<file path="src/rtl/st_symbol_packer_pkg.sv">
// ----------------------------------------------------------------------------
// st_symbol_packer_pkg
// Shared definitions for the symbol packer:
//   clog2        - ceiling log2 for elaboration-time width derivation
//   empty_width  - width of the out_empty field, never less than 1 bit
//   pk_state_t   - packet framing FSM state encoding
// ----------------------------------------------------------------------------
package st_symbol_packer_pkg;

    function automatic int clog2(input int n);
        int r;
        r = 0;
        while ((1 << r) < n) begin
            r = r + 1;
        end
        return r;
    endfunction

    // A single-lane packer still needs a 1-bit empty field on the port.
    function automatic int empty_width(input int n);
        return (clog2(n) < 1) ? 1 : clog2(n);
    endfunction

    typedef enum logic {
        WAIT_SOP  = 1'b0,
        IN_PACKET = 1'b1
    } pk_state_t;

endpackage

</file>
<file path="src/rtl/st_symbol_packer.sv">
// ----------------------------------------------------------------------------
// st_symbol_packer
// Packs a stream of single symbols into beats of OUT_SYMBOLS symbols with
// packet framing. Symbol 0 of a beat sits in the most-significant lane; a
// short final beat is zero-padded and reports the unused lanes on out_empty.
//
// Ports
//   clk, reset_n             clock, asynchronous active-low reset
//   in_valid/in_ready        input handshake (readyLatency 0)
//   in_data                  one symbol per transfer
//   in_startofpacket/endof   framing for the input symbol
//   out_valid/out_ready      output handshake (readyLatency 0)
//   out_data                 packed beat
//   out_startofpacket/endof  framing for the output beat
//   out_empty                unused trailing lanes, meaningful with eop
//   protocol_err             sticky framing-violation flag
//
// Handshake: a transfer happens on a rising edge where valid && ready.
// in_ready = !out_valid || out_ready, so a symbol is taken whenever the
// output register is empty or being emptied on the same edge; it never
// depends on in_valid.
// ----------------------------------------------------------------------------
module st_symbol_packer
    import st_symbol_packer_pkg::*;
#(
    parameter int SYMBOL_W    = 8,
    parameter int OUT_SYMBOLS = 4,
    localparam int EMPTY_W    = empty_width(OUT_SYMBOLS)
) (
    input  logic                            clk,
    input  logic                            reset_n,
    output logic                            in_ready,
    input  logic                            in_valid,
    input  logic [SYMBOL_W-1:0]             in_data,
    input  logic                            in_startofpacket,
    input  logic                            in_endofpacket,
    input  logic                            out_ready,
    output logic                            out_valid,
    output logic [SYMBOL_W*OUT_SYMBOLS-1:0] out_data,
    output logic                            out_startofpacket,
    output logic                            out_endofpacket,
    output logic [EMPTY_W-1:0]              out_empty,
    output logic                            protocol_err
);

    localparam int DATA_W    = SYMBOL_W * OUT_SYMBOLS;
    // The last lane never needs storing: the completing symbol goes
    // straight from in_data into the output register.
    localparam int ACC_LANES = (OUT_SYMBOLS > 1) ? OUT_SYMBOLS - 1 : 1;
    localparam logic [EMPTY_W-1:0] LAST = EMPTY_W'(OUT_SYMBOLS - 1);

    pk_state_t          state_q, state_d;
    logic [EMPTY_W-1:0] count_q, count_d;
    logic [EMPTY_W-1:0] base;          // lane the incoming symbol lands in
    logic               acc_sop_q, acc_sop_d;
    logic [SYMBOL_W-1:0] acc_q [ACC_LANES];
    logic               acc_we;
    logic               err_d;
    logic               accept;
    logic               start;         // symbol opens a new packet at lane 0
    logic               keep;          // symbol continues the current packet
    logic               lane0_sop;
    logic               load;
    logic [DATA_W-1:0]  beat_data;
    logic [EMPTY_W-1:0] beat_empty;

    assign in_ready = !out_valid || out_ready;
    assign accept   = in_valid && in_ready;

    // Framing FSM, accumulator control and beat assembly.
    always_comb begin
        state_d   = state_q;
        count_d   = count_q;
        acc_sop_d = acc_sop_q;
        err_d     = protocol_err;
        acc_we    = 1'b0;
        load      = 1'b0;
        start     = 1'b0;
        keep      = 1'b0;
        base      = count_q;
        lane0_sop = acc_sop_q;

        if (accept) begin
            case (state_q)
                WAIT_SOP: begin
                    // Symbols outside a packet are dropped.
                    if (in_startofpacket) start = 1'b1;
                    else                  err_d = 1'b1;
                end
                IN_PACKET: begin
                    // A new sop abandons whatever was partially collected.
                    if (in_startofpacket) begin
                        start = 1'b1;
                        err_d = 1'b1;
                    end else begin
                        keep = 1'b1;
                    end
                end
                default: ;
            endcase
        end

        if (start) base = '0;
        if (base == '0) lane0_sop = start;

        if (start || keep) begin
            if (base == LAST || in_endofpacket) begin
                load      = 1'b1;
                count_d   = '0;
                acc_sop_d = 1'b0;
                state_d   = in_endofpacket ? WAIT_SOP : IN_PACKET;
            end else begin
                acc_we    = 1'b1;
                count_d   = base + EMPTY_W'(1);
                acc_sop_d = lane0_sop;
                state_d   = IN_PACKET;
            end
        end

        beat_data = '0;
        for (int i = 0; i < OUT_SYMBOLS - 1; i++) begin
            if (i < int'(base))
                beat_data[(OUT_SYMBOLS-1-i)*SYMBOL_W +: SYMBOL_W] = acc_q[i];
        end
        for (int i = 0; i < OUT_SYMBOLS; i++) begin
            if (i == int'(base))
                beat_data[(OUT_SYMBOLS-1-i)*SYMBOL_W +: SYMBOL_W] = in_data;
        end

        beat_empty = in_endofpacket ? (LAST - base) : '0;
    end

    always_ff @(posedge clk or negedge reset_n) begin
        if (!reset_n) begin
            state_q      <= WAIT_SOP;
            count_q      <= '0;
            acc_sop_q    <= 1'b0;
            protocol_err <= 1'b0;
        end else begin
            state_q      <= state_d;
            count_q      <= count_d;
            acc_sop_q    <= acc_sop_d;
            protocol_err <= err_d;
        end
    end

    always_ff @(posedge clk or negedge reset_n) begin
        if (!reset_n) begin
            for (int i = 0; i < ACC_LANES; i++) acc_q[i] <= '0;
        end else if (acc_we) begin
            acc_q[base] <= in_data;
        end
    end

    // Output register: reload on a completing symbol (possibly in the same
    // edge as a transfer out), otherwise clear valid once the beat is taken.
    // Payload is only rewritten on load, so it holds while stalled.
    always_ff @(posedge clk or negedge reset_n) begin
        if (!reset_n) begin
            out_valid         <= 1'b0;
            out_data          <= '0;
            out_startofpacket <= 1'b0;
            out_endofpacket   <= 1'b0;
            out_empty         <= '0;
        end else if (load) begin
            out_valid         <= 1'b1;
            out_data          <= beat_data;
            out_startofpacket <= lane0_sop;
            out_endofpacket   <= in_endofpacket;
            out_empty         <= beat_empty;
        end else if (out_ready) begin
            out_valid         <= 1'b0;
        end
    end

endmodule

</file>
<file path="config.mk">
export PLATFORM = ihp-sg13g2
export DESIGN_NAME = st_symbol_packer
export DESIGN_NICKNAME = d
export VERILOG_FILES = /design/src/rtl/st_symbol_packer_pkg.sv /design/src/rtl/st_symbol_packer.sv
export SDC_FILE = /design/constraint.sdc
export NUM_CORES = 1
export LEC_CHECK = 0
export BUFFER_PORTS_ARGS = -buffer_cell sg13g2_buf_4
export CAP_MARGIN = 15
export CORE_MARGIN = 24
export CORE_UTILIZATION = 35
export CTS_CLUSTER_DIAMETER = 120
export DETAILED_ROUTE_END_ITERATION = 12
export SYNTH_ARGS = -nofsm -noshare
export SYNTH_HDL_FRONTEND = slang
export SYNTH_SLANG_ARGS = --single-unit
</file>
<file path="constraint.sdc">
create_clock -name clk -period 1.6 [get_ports clk]
set_input_delay 0.48 -clock clk [delete_from_list [all_inputs] [get_ports clk]]
set_output_delay 0.48 -clock clk [all_outputs]
set_load 0.01 [all_outputs]
</file>
==> impl_metrics.sql, run 1 <==
INSERT INTO impl_metrics (metric_group, metric, value, unit) VALUES
('logic_synthesis', 'synth-seq-cells', '66', ''),
('clock_tree', 'clock_tree_root_driver_cell', 'sg13g2_buf_4', ''),
('clock_tree', 'clockBufferDepth', '2', ''),
('power_and_ir_drop', 'vdd.ir_drop.worst', '9.30', 'mV'),
('power_and_ir_drop', 'fin_total_pwr', '5110', 'uW'),
('setup_path', 'crit_path_max_incr_delay', '190', 'ps'),
('timing', 'slew_viol_final', '0', ''),
('min_path', 'holdCritStartpoint', 'out_startofpacket$_DFFE_PN0P_', ''),
('clock_tree', 'cts_tree', 'done', ''),
('final_layout', 'final_core_utilization', '45.2', '%'),
('setup_path', 'cp_data_required_time', '1120', 'ps'),
('logic_synthesis', 'synthesis.instances', '261', ''),
('placed_design', 'gpl.final_weighted_congestion', '0.475', ''),
('setup_path', 'crit_chain', 'nor2b_2 -> inv_2 -> buf_2 -> buf_4', ''),
('clock_tree', 'postCtsHoldBufs', '0', ''),
('timing', 'number_of_max_fanout_violations_in_the_final_report', '1', ''),
('grt', 'first_pass_grt_wire_length', '17.2', 'mm'),
('job', 'maximum_capacitance_violations', '0', ''),
('timing', 'tightest_slew', '396', 'ps'),
('grt', 'globalRouteTotalUtil', '5.30', '%'),
('timing', 'final-hold-violation-count', '0', ''),
('grt', 'first_global_vias', '2466', ''),
('setup_path', 'worstReg2RegStart', 'out_valid$_DFFE_PN0P_', ''),
('status', 'failing_checks', 'max-fanout violations', ''),
('floorplan', 'placementRows', '32', ''),
('floorplan', 'tap_cells', '0', ''),
('routing', 'finalWirelength', '10.8', 'mm'),
('final_layout', 'stdcell_count', '362', ''),
('clock_tree', 'worst_skew_pair.late_latency', '330', 'ps'),
('clock_tree', 'cts_num_sinks', '66', ''),
('timing', 'fin_worst_skew', '5.78', 'ps'),
('floorplan', 'die_height', '173', 'um'),
('timing', 'fmax', '682', 'MHz'),
('setup_path', 'setup.worst_path.end_class', 'output port', ''),
('floorplan', 'core', '15000', 'um2'),
('timing', 'finalCriticalPeriod', '1470', 'ps'),
('logic_synthesis', 'post_synth_num_cell_types', '25', ''),
('final_layout', 'fillerInstances', '869', ''),
('placed_design', 'buffer_ports.inserted', '52', ''),
('clock_tree', 'htree_num_levels', '4', ''),
('routing', 'ant_nets', '0', ''),
('routing', 'drcViolationCount', '0', ''),
('setup_path', 'setup_cp_type', 'flop to output port', ''),
('final_layout', 'post_route_cells_drive_above_1_share', '23.2', '%'),
('logic_synthesis', 'post_synth_instance_area', '5430', 'um2'),
('logic_synthesis', 'synthesis.nets', '275', ''),
('timing', 'grt_setup_unrepaired', 'no', ''),
('setup_path', 'worstSetupStartpoint', 'out_valid$_DFFE_PN0P_', ''),
('grt', 'grt_start_max_net_pins', '17', ''),
('timing', 'setup-tns-final', '0', 'ps'),
('grt', 'antenna_found_initial', '0', ''),
('min_path', 'min-delay-path-class', 'flop to flop', ''),
('logic_synthesis', 'synthesis.yosys.warnings', '1', ''),
('routing', 'routedWlPerCell', '29.9', 'um'),
('placed_design', 'placed_area', '6330', 'um2'),
('setup_path', 'crit_arrival', '990', 'ps'),
('final_layout', 'layout.cells.most_common', 'sg13g2_dfrbpq_1', ''),
('setup_path', 'startpoint_types', 'flop', ''),
('final_layout', 'num_antenna_cells', '0', ''),
('floorplan', 'dieWidth', '173', 'um'),
('status', 'run_status', 'finished, violations left', ''),
('final_layout', 'area_growth_syn_to_layout', '25.3', '%'),
('placed_design', 'dp.final_hpwl', '8.29', 'mm'),
('setup_path', 'cp_max_fo', '8', ''),
('final_layout', 'postLayoutCellArea', '6800', 'um2'),
('timing', 'timing.final.setup_violations', '0', ''),
('timing', 'post-route-period-util', '91.7', '%'),
('logic_synthesis', 'synth-seq-area-share', '59.6', '%'),
('floorplan', 'initial_core_util', '36.1', '%'),
('power_and_ir_drop', 'leakage', '0.566', 'uW'),
('timing', 'max-slew-margin-rel', '84.2', '%');
[timing repair]
| action | 4_1_cts | 5_1_grt |
|---|---|---|
| setup buffers | 0 | 1 |
| endpoints found under the setup margin | 0 | 1 |
| resized for setup | 0 | 1 |
[per-stage QoR]
| step | setup WS, ps | hold WS [ps] |
|---|---|---|
| 6_report | 133 | 296 |
| 4_1_cts | 37.1 | 300 |
| 3_5_place_dp | 64.9 | 289 |
| 5_1_grt | 34.8 | 309 |
| 2_1_floorplan | 274 | 273 |
| 3_3_place_gp | 105 | 287 |
[registers in the layout, indices dropped and copies added (netlist names), 2 cells and up]
register   count
out_empty      2
acc_q         24
out_data      32
count_q        2
[worst max-delay path, delay by kind of cell (launching register included)]
kind          cells  cell delay, ps
buf+inv           3             290
flops             1             190
simple gates      1             160
[final timing paths]
kind,to,slack (ps),depth (start not counted)
min in group asynchronous,out_data[15]$_DFFE_PN0P_,360,1
max in group asynchronous,out_data[23]$_DFFE_PN0P_,790,3
worst max register to register,out_data[1]$_DFFE_PN0P_,320,8
worst min-delay path,out_startofpacket$_DFFE_PN0P_,300,2
worst max-delay path,in_ready,130,4
worst min register to register,out_startofpacket$_DFFE_PN0P_,300,2
[cells by family (layout without fill, tap and decap cells)]
kind of cell	count (synthesis)	in the layout	share of synthesized area, %
compound gates	77	77	14.2
flops	66	66	59.6
simple gates	48	48	8.26
mux	40	40	13.4
buf+inv	30	131	4.58
[cell usage after synthesis (all sizes together)]
library cell  instances  area, um2
and2                 11       99.8
a21o                 12        152
nand2                 8       61.7
a22oi                10        108
o21ai                42        381
nor4                 10        109
dfrbpq               66       3230
mux2                 40        726
nand4                 2       21.8
nor3                  1       9.07
nor2b                 5       52.6
or2                   4       36.3
nand2b                2       18.1
a21oi                13        129
buf                  17        174
nor2                  3       21.8
nand3                 2       18.1
inv                  13       74.4
[routing by layer]
| layer | routed length (um) | global-route usage (%) | up-vias |
|---|---|---|---|
| Metal1 | - | - | 1176 |
| Metal2 | 5480 | 12.6 | 1056 |
| Metal3 | 5090 | 9.01 | 39 |
| Metal4 | 237 | 0 | 0 |
| Metal5 | 0 | 0 | - |
[power by group]
group	total, uW	switching, uW	internal (uW)
sequential	2980	161	2820
clock	1260	476	779
combinational	872	359	514
total	5110	995	4110
[area by class of cell]
class	count	area (um2)	area share (%)
inverter	13	74.4	1.09
clock inverter	14	76.2	1.12
clock buffer	17	392	5.76
multi-input combinational	165	1950	28.6
timing repair buffer	87	1080	15.9
sequential	66	3230	47.5
No activity file was read; power rests on OpenSTA's default activity.
==> inputs of run 2 (changes only) <==
--- a/config.mk
+++ b/config.mk
@@ -5,6 +5,7 @@
 export SDC_FILE = /design/constraint.sdc
 export NUM_CORES = 1
 export LEC_CHECK = 0
+export ABC_AREA = 1
 export BUFFER_PORTS_ARGS = -buffer_cell sg13g2_buf_4
 export CAP_MARGIN = 15
 export CORE_MARGIN = 24
==> impl_metrics.sql, run 2 <==
INSERT INTO impl_metrics (metric_group, metric, value, unit) VALUES
('timing', 'slew_viol_final', '0', ''),
('setup_path', 'crit_chain', 'nand2_2 -> buf_4', ''),
('status', 'failing_checks', 'max-fanout violations', ''),
('final_layout', 'top_regs', 'out_data: 32 flops, acc_q: 24 flops', ''),
('logic_synthesis', 'synth-seq-cells', '66', ''),
('logic_synthesis', 'synth_compound_area_share', '4.13', '%'),
('setup_path', 'cp_max_fo', '3', ''),
('logic_synthesis', 'synth_top_area_cell', 'sg13g2_dfrbpq_1', ''),
('final_layout', 'post_route_cells_drive_above_1_share', '20.3', '%'),
('logic_synthesis', 'synthesis.yosys.warnings', '1', ''),
('clock_tree', 'postCtsHoldBufs', '0', ''),
('timing', 'fin_worst_skew', '11.1', 'ps'),
('setup_path', 'r2r-end', 'out_data[6]$_DFFE_PN0P_', ''),
('power_and_ir_drop', 'p_switching', '1190', 'uW'),
('logic_synthesis', 'synth_simple_gate_area_share', '33.3', '%'),
('timing', 'tightest_slew', '339', 'ps'),
('logic_synthesis', 'post_synth_num_cell_types', '18', ''),
('grt', 'globalRouteTotalUtil', '5.55', '%'),
('floorplan', 'die_area', '30900', 'um2'),
('final_layout', 'layout.cells.most_common', 'sg13g2_nand2_1', ''),
('logic_synthesis', 'post_synth_instance_area', '5710', 'um2'),
('power_and_ir_drop', 'internal_power', '4170', 'uW'),
('final_layout', 'final_net_count', '485', ''),
('clock_tree', 'cts_made_buffers', '17', ''),
('logic_synthesis', 'synth_top_cell_area_share', '56.6', '%'),
('setup_path', 'critical_path.slowest_cell', 'sg13g2_dfrbpq_1', ''),
('placed_design', 'dp_slack', '53.7', 'ps'),
('power_and_ir_drop', 'vdd.ir_drop.worst', '21.2', 'mV'),
('routing', 'finalWirelength', '11.8', 'mm'),
('routing', 'drt_iter0_drc', '155', ''),
('placed_design', 'gpl.final_weighted_congestion', '0.500', ''),
('floorplan', 'core', '15900', 'um2'),
('setup_path', 'cp_data_required_time', '1120', 'ps'),
('floorplan', 'floorplan.io_pins', '53', ''),
('setup_path', 'worstSetupStartpoint', 'out_valid$_DFFE_PN0P_', ''),
('routing', 'ant_nets', '0', ''),
('routing', 'routedLengthmetal2', '6.28', 'mm'),
('logic_synthesis', 'synth-seq-area-share', '56.6', '%'),
('power_and_ir_drop', 'sw_frac_of_total', '22.1', '%'),
('timing', 'setup-tns-final', '0', 'ps'),
('logic_synthesis', 'synth_xor_area_share', '0.254', '%'),
('clock_tree', 'post-cts-setup-buffer-count', '0', ''),
('logic_synthesis', 'yosys-top-cells-count', 'sg13g2_nand2_1 (196), sg13g2_dfrbpq_1 (66), sg13g2_nand4_1 (24), sg13g2_o21ai_1 (20), sg13g2_inv_1 (15)', ''),
('clock_tree', 'cts_num_sinks', '66', ''),
('timing', 'number_of_max_fanout_violations_in_the_final_report', '1', ''),
('timing', 'final-hold-violation-count', '0', ''),
('status', 'run_status', 'finished, violations left', ''),
('final_layout', 'num_antenna_cells', '0', ''),
('power_and_ir_drop', 'power_frac_seq', '57.8', '%'),
('floorplan', 'tap_cells', '0', ''),
('logic_synthesis', 'post-synth-top-count-cell', 'sg13g2_nand2_1', ''),
('routing', 'metal4_wirelength', '176', 'um'),
('timing', 'max-slew-margin-rel', '86.5', '%'),
('placed_design', 'buffer_ports.inserted', '52', ''),
('final_layout', 'area_growth_syn_to_layout', '25.4', '%'),
('job', 'maximum_capacitance_violations', '0', ''),
('clock_tree', 'clockBufferDepth', '2', ''),
('logic_synthesis', 'synthesis.nets', '385', ''),
('power_and_ir_drop', 'p_clk_share', '23.6', '%'),
('routing', 'viasPerCell', '5.64', ''),
('setup_path', 'setup.worst_path.end_class', 'output port', ''),
('routing', 'drcViolationCount', '0', ''),
('timing', 'timing.final.setup_violations', '0', ''),
('timing', 'grt_setup_unrepaired', 'no', ''),
('floorplan', 'placementRows', '33', ''),
('grt', 'first_global_vias', '2835', ''),
('logic_synthesis', 'post_synth.cell_area_avg', '15.4', 'um2'),
('logic_synthesis', 'synthesis.instances', '371', ''),
('logic_synthesis', 'largest_family_of_logic_cells_by_synthesized_area', 'simple AND/OR/NAND/NOR gates', ''),
('timing', 'post-route-period-util', '75.5', '%'),
('power_and_ir_drop', 'leakage', '0.589', 'uW'),
('routing', 'route.vias.total', '2726', ''),
('power_and_ir_drop', 'logic_gate_share_of_total_power', '18.6', '%'),
('clock_tree', 'total_of_cells_resized_after_clock_tree_synthesis', '0', ''),
('setup_path', 'startpoint_types', 'flop', ''),
('setup_path', 'crit_arrival', '730', 'ps'),
('setup_path', 'worstReg2RegStart', 'out_valid$_DFFE_PN0P_', ''),
('final_layout', 'final_cell_mix', 'sg13g2_nand2_1 (196), sg13g2_dfrbpq_1 (66), sg13g2_buf_4 (55), sg13g2_buf_1 (32), sg13g2_inv_1 (29)', ''),
('min_path', 'min-delay-path-class', 'flop to flop', ''),
('power_and_ir_drop', 'power-per-cell-area', '748', 'nW/um2'),
('clock_tree', 'worst_skew_pair.late_latency', '340', 'ps'),
('final_layout', 'largest_register_ff_count', '32', ''),
('setup_path', 'crit_path_max_incr_delay', '220', 'ps'),
('final_layout', 'register_name_with_the_most_flops', 'out_data', ''),
('grt', 'total_congestion_overflow_after_global_routing', '0', ''),
('routing', 'firstDrtPassIters', '4', ''),
('clock_tree', 'clock_tree_root_driver_cell', 'sg13g2_buf_4', ''),
('grt', 'grt_start_max_net_pins', '17', ''),
('timing', 'final_critical_path_setup_slack', '392', 'ps'),
('clock_tree', 'htree_num_levels', '4', ''),
('clock_tree', 'cts_tree', 'done', ''),
('timing', 'finalCriticalPeriod', '1210', 'ps'),
('floorplan', 'dieWidth', '176', 'um'),
('setup_path', 'timing.critical_path.to', 'in_ready', ''),
('logic_synthesis', 'postSynth.topFlopCell', 'sg13g2_dfrbpq_1', ''),
('setup_path', 'reg2reg_depth', '7', ''),
('grt', 'first_pass_grt_wire_length', '19.0', 'mm'),
('setup_path', 'setup_cp_type', 'flop to output port', ''),
('floorplan', 'die_height', '176', 'um'),
('clock_tree', 'worst_setup_hold_path_clk_slew', '30', 'ps'),
('grt', 'antenna_found_initial', '0', ''),
('floorplan', 'initial_core_util', '35.8', '%'),
('placed_design', 'dp.final_hpwl', '9.05', 'mm'),
('setup_path', 'r2r_setup_slack', '400', 'ps'),
('routing', 'routedWlPerCell', '24.5', 'um'),
('logic_synthesis', 'synth.top_cells.by_area', 'sg13g2_dfrbpq_1 (57%), sg13g2_nand2_1 (25%), sg13g2_nand4_1 (4.6%)', ''),
('logic_synthesis', 'mux_contribution_to_synthesized_area', '0', '%'),
('timing', 'fmax', '828', 'MHz'),
('routing', 'metal3_wirelength', '5.39', 'mm');
==> run 2: cell count changes after synthesis, sizes merged, moves of 10 or more <==
| cell | previous run | this run |
|---|---|---|
| a21o | 12 | 2 |
| a21oi | 13 | 2 |
| a22oi | 10 | 0 |
| and2 | 11 | 0 |
| mux2 | 40 | 0 |
| nand2 | 8 | 201 |
| nand4 | 2 | 24 |
| nor4 | 10 | 0 |
| o21ai | 42 | 20 |
==> run 2: metal layers <==
layer   up-vias  part of all wire [%]  GRT usage [%]
Metal2     1242                    53           14.1
Metal5        -                     0              0
Metal1     1452                     -              -
Metal4        0                   1.5              0
Metal3       32                    45           8.75
==> run 2: power groups by stage <==
stage | clock network, uW | logic, uW | registers, uW
2_1_floorplan | 0 | 490 | 3110
3_3_place_gp | 0 | 997 | 3110
3_5_place_dp | 0 | 1010 | 3110
4_1_cts | 1290 | 1020 | 3100
5_1_grt | 1370 | 1130 | 3140
6_report | 1270 | 997 | 3090
==> run 2: worst min-delay path by stage <==
stage	cells past startpoint	endpoint	startpoint
global placement	2	acc_q[17]$_DFFE_PN0P_	acc_q[17]$_DFFE_PN0P_
global route	2	acc_q[21]$_DFFE_PN0P_	acc_q[21]$_DFFE_PN0P_
CTS	2	acc_q[5]$_DFFE_PN0P_	acc_q[5]$_DFFE_PN0P_
floorplan	2	acc_q[16]$_DFFE_PN0P_	acc_q[16]$_DFFE_PN0P_
detailed placement	2	acc_q[17]$_DFFE_PN0P_	acc_q[17]$_DFFE_PN0P_
finish	1	protocol_err$_DFFE_PN0P_	protocol_err$_DFFE_PN0P_
==> run 2: cell type report <==
type                       count  area [um2]
clock buffer                  17         392
clock inverter                14        76.2
fill                         980        8770
inverter                      17        96.2
multi-input combinational    268        2150
sequential                    66        3230
timing repair buffer         101        1210
==> run 2: cells by family after synthesis <==
logic type,Yosys count
AO/OA/AOI/OAI,24
buffers and inverters,37
flip-flops,66
XOR/XNOR,1
AND/OR/NAND/NOR,243
==> run 2: metrics by stage <==
stage	hold slack (ps)	cells	power [uW]	util [%]	instance area (um2)
detailed placement	281	452	4120	42.0	6690
finish	288	483	5360	45.0	7160
floorplan	266	371	3600	-	5710
global placement	276	452	4110	42.0	6690
CTS	291	483	5400	45.0	7160
global route	306	483	5630	45.0	7160
==> run 2: worst max-delay path: cells and delay by family (launching register included) <==
| kind | cells | cell delay, ps |
|---|---|---|
| and+or+nand+nor | 1 | 80 |
| DFF | 1 | 220 |
| buffers and inverters | 1 | 90 |
==> inputs of run 3 (changes only) <==
==> constraint.sdc (replaced) <==
create_clock -name clk -period 1 [get_ports clk]
set_input_delay 0.3 -clock clk [delete_from_list [all_inputs] [get_ports clk]]
set_output_delay 0.3 -clock clk [all_outputs]
set_load 0.01 [all_outputs]
==> impl_metrics.sql, run 3 (synthesized netlist as in run 2, its figures left out) <==
INSERT INTO impl_metrics (metric_group, metric, value, unit) VALUES
('min_path', 'holdCritStartpoint', 'in_data[6]', ''),
('setup_path', 'setup_cp_type', 'flop to flop', ''),
('routing', 'routedWlPerCell', '24.4', 'um'),
('timing', 'max-slew-margin-rel', '89.0', '%'),
('setup_path', 'critical_path.slowest_cell', 'sg13g2_dfrbpq_2', ''),
('final_layout', 'post_route_cells_drive_above_1_share', '36.3', '%'),
('setup_path', 'r2r-end', 'acc_q[17]$_DFFE_PN0P_', ''),
('power_and_ir_drop', 'logic_gate_share_of_total_power', '22.4', '%'),
('setup_path', 'reg2reg_depth', '7', ''),
('power_and_ir_drop', 'vdd.ir_drop.worst', '25.1', 'mV'),
('floorplan', 'floorplan.io_pins', '53', ''),
('routing', 'route.vias.total', '2867', ''),
('timing', 'number_of_max_fanout_violations_in_the_final_report', '1', ''),
('floorplan', 'core', '15900', 'um2'),
('grt', 'antenna_found_initial', '0', ''),
('setup_path', 'timing.critical_path.depth', '7', ''),
('floorplan', 'die_height', '176', 'um'),
('setup_path', 'worstReg2RegStart', 'out_valid$_DFFE_PN0P_', ''),
('job', 'maximum_capacitance_violations', '0', ''),
('status', 'failing_checks', 'max-fanout violations, negative setup slack', ''),
('setup_path', 'crit_arrival', '1290', 'ps'),
('clock_tree', 'cts_made_buffers', '17', ''),
('grt', 'globalRouteTotalUtil', '5.66', '%'),
('floorplan', 'dieWidth', '176', 'um'),
('final_layout', 'num_antenna_cells', '0', ''),
('timing', 'fin_worst_skew', '3.53', 'ps'),
('placed_design', 'buffer_ports.inserted', '52', ''),
('floorplan', 'placementRows', '33', ''),
('setup_path', 'critical_path.top_delay_family', 'simple AND/OR/NAND/NOR gates', ''),
('status', 'run_status', 'finished, violations left', ''),
('floorplan', 'initial_core_util', '35.8', '%'),
('timing', 'hold_slack', '162', 'ps'),
('timing', 'timing.final.setup_violations', '54', ''),
('grt', 'first_global_vias', '2925', ''),
('min_path', 'min-delay-path-class', 'primary input to flop', ''),
('power_and_ir_drop', 'power_frac_seq', '55.1', '%'),
('grt', 'grt_busiest_layer', 'Metal2', ''),
('clock_tree', 'htree_num_levels', '4', ''),
('routing', 'finalWirelength', '12.6', 'mm'),
('setup_path', 'startpoint_types', 'flop', ''),
('grt', 'first_pass_grt_wire_length', '19.3', 'mm'),
('placed_design', 'dp.final_hpwl', '9.53', 'mm'),
('timing', 'slew_viol_final', '0', ''),
('setup_path', 'crit_chain', 'a21oi_2 -> o21ai_1 -> nor2_2 -> buf_2 -> buf_8 -> nand3_1 -> nand2_2', ''),
('power_and_ir_drop', 'leakage', '0.554', 'uW'),
('grt', 'grt_start_max_net_pins', '17', ''),
('setup_path', 'setup.worst_path.end_class', 'flop', ''),
('routing', 'firstDrtPassIters', '4', ''),
('setup_path', 'cp_data_required_time', '1220', 'ps'),
('grt', 'globalRoutemetal3Util', '8.68', '%'),
('clock_tree', 'worst_setup_hold_path_clk_slew', '30', 'ps'),
('routing', 'ant_nets', '0', ''),
('routing', 'drcViolationCount', '0', ''),
('final_layout', 'largest_register_ff_count', '32', ''),
('final_layout', 'area_growth_syn_to_layout', '41.4', '%'),
('placed_design', 'dp_slack', '-256', 'ps'),
('final_layout', 'top_regs', 'out_data: 32 flops, acc_q: 24 flops', ''),
('min_path', 'min_delay_worst_endpoint', 'out_data[6]$_DFFE_PN0P_', ''),
('min_path', 'worstHoldPathCells', '3', ''),
('setup_path', 'cp_num_buf_inv', '2', ''),
('timing', 'final-hold-violation-count', '0', ''),
('clock_tree', 'clockBufferDepth', '2', ''),
('placed_design', 'gpl.final_weighted_congestion', '0.493', ''),
('power_and_ir_drop', 'p_switching', '2060', 'uW'),
('grt', 'total_congestion_overflow_after_global_routing', '0', ''),
('power_and_ir_drop', 'internal_power', '6970', 'uW'),
('grt', 'globalRoutemetal4Util', '0.0876', '%'),
('floorplan', 'die_area', '30900', 'um2'),
('power_and_ir_drop', 'power-per-cell-area', '1120', 'nW/um2'),
('routing', 'viasPerCell', '5.53', ''),
('timing', 'tightest_slew', '275', 'ps'),
('floorplan', 'tap_cells', '0', ''),
('timing', 'grt_setup_unrepaired', 'yes', ''),
('setup_path', 'cp_max_fo', '8', ''),
('grt', 'metal2_track_demand_over_resource', '14.6', '%'),
('routing', 'drt_iter0_drc', '162', ''),
('final_layout', 'final_net_count', '520', ''),
('final_layout', 'register_name_with_the_most_flops', 'out_data', ''),
('setup_path', 'r2r_setup_slack', '-70', 'ps'),
('final_layout', 'layout.cells.most_common', 'sg13g2_nand2_1', ''),
('timing', 'final_critical_path_setup_slack', '-67.6', 'ps'),
('timing', 'post-route-period-util', '107', '%'),
('setup_path', 'crit_path_max_incr_delay', '190', 'ps'),
('clock_tree', 'clock_tree_root_driver_cell', 'sg13g2_buf_4', ''),
('timing', 'finalCriticalPeriod', '1070', 'ps'),
('clock_tree', 'cts_tree', 'done', ''),
('clock_tree', 'worst_skew_pair.late_latency', '340', 'ps'),
('timing', 'fmax', '937', 'MHz'),
('clock_tree', 'cts_num_sinks', '66', ''),
('power_and_ir_drop', 'p_clk_share', '22.6', '%'),
('final_layout', 'final_cell_mix', 'sg13g2_nand2_1 (140), sg13g2_dfrbpq_1 (65), sg13g2_nand2_2 (61), sg13g2_buf_4 (57), sg13g2_buf_8 (38)', ''),
('power_and_ir_drop', 'sw_frac_of_total', '22.8', '%');
==> run 3: cell count changes in the layout (fill, tap and decap cells not counted), moves of 2 or more <==
| cell | delta |
|---|---|
| sg13g2_buf_1 | +3 |
| sg13g2_buf_16 | +3 |
| sg13g2_buf_4 | +2 |
| sg13g2_nand2_2 | +56 |
| sg13g2_nand2_1 | -56 |
| sg13g2_buf_8 | +18 |
| sg13g2_buf_2 | +9 |
==> run 3: worst register-to-register path, stage delays in order (launching register included) <==
cell	delay (ps)
sg13g2_dfrbpq_2	190
sg13g2_a21oi_2	70
sg13g2_o21ai_1	150
sg13g2_nor2_2	150
sg13g2_buf_2	140
sg13g2_buf_8	90
sg13g2_nand3_1	100
sg13g2_nand2_2	50
==> run 3: metrics by stage <==
step | instance area, um2 | TNS, ps | util [%] | power [uW] | instances
4_1_cts | 7800 | -268 | 49.0 | 8940 | 510
3_5_place_dp | 7170 | -14130 | 45.0 | 6810 | 471
6_report | 8070 | -1580 | 50.7 | 9030 | 518
2_1_floorplan | 5900 | -3360 | - | 5820 | 371
3_3_place_gp | 7170 | -13590 | 45.0 | 6770 | 471
5_1_grt | 8070 | -7930 | 50.7 | 9460 | 518
==> run 3: per-layer routing <==
metal | vias to the layer above | routed length [um]
Metal1 | 1521 | -
Metal2 | 1263 | 6780
Metal3 | 81 | 5390
Metal4 | 2 | 448
Metal5 | - | 9
==> run 3: worst max path at each step <==
| stage | start | endpoint |
|---|---|---|
| after global placement | out_ready | out_data[8]$_DFFE_PN0P_ |
| after global routing | out_valid$_DFFE_PN0P_ | out_data[30]$_DFFE_PN0P_ |
| after detailed placement | out_ready | out_data[18]$_DFFE_PN0P_ |
| after floorplan | out_ready | acc_sop_q$_DFFE_PN0P_ |
| final | out_valid$_DFFE_PN0P_ | acc_q[17]$_DFFE_PN0P_ |
| after CTS | out_valid$_DFFE_PN0P_ | in_ready |
==> run 3: timing repair <==
| action | CTS | global route |
|---|---|---|
| setup endpoints to repair | 63 | 66 |
| pin swaps | 3 | 6 |
| gates resized for setup | 24 | 37 |
| hold buffers | 0 | 0 |
| setup buffers | 8 | 8 |
==> run 3: cell type report <==
cell class	count	area [um2]
Fill cell	923	7860
Clock buffer	17	392
Multi-Input combinational cell	268	2360
Timing Repair Buffer	136	1900
Inverter	17	109
Sequential cell	66	3240
Clock inverter	14	76.2
==> run 3: power groups by stage <==
stage | Combinational, uW | Clock [uW] | Sequential (uW)
2_1_floorplan | 847 | 0 | 4980
3_3_place_gp | 1790 | 0 | 4980
3_5_place_dp | 1820 | 0 | 4990
4_1_cts | 1900 | 2070 | 4970
5_1_grt | 2240 | 2170 | 5040
6_report | 2020 | 2040 | 4970
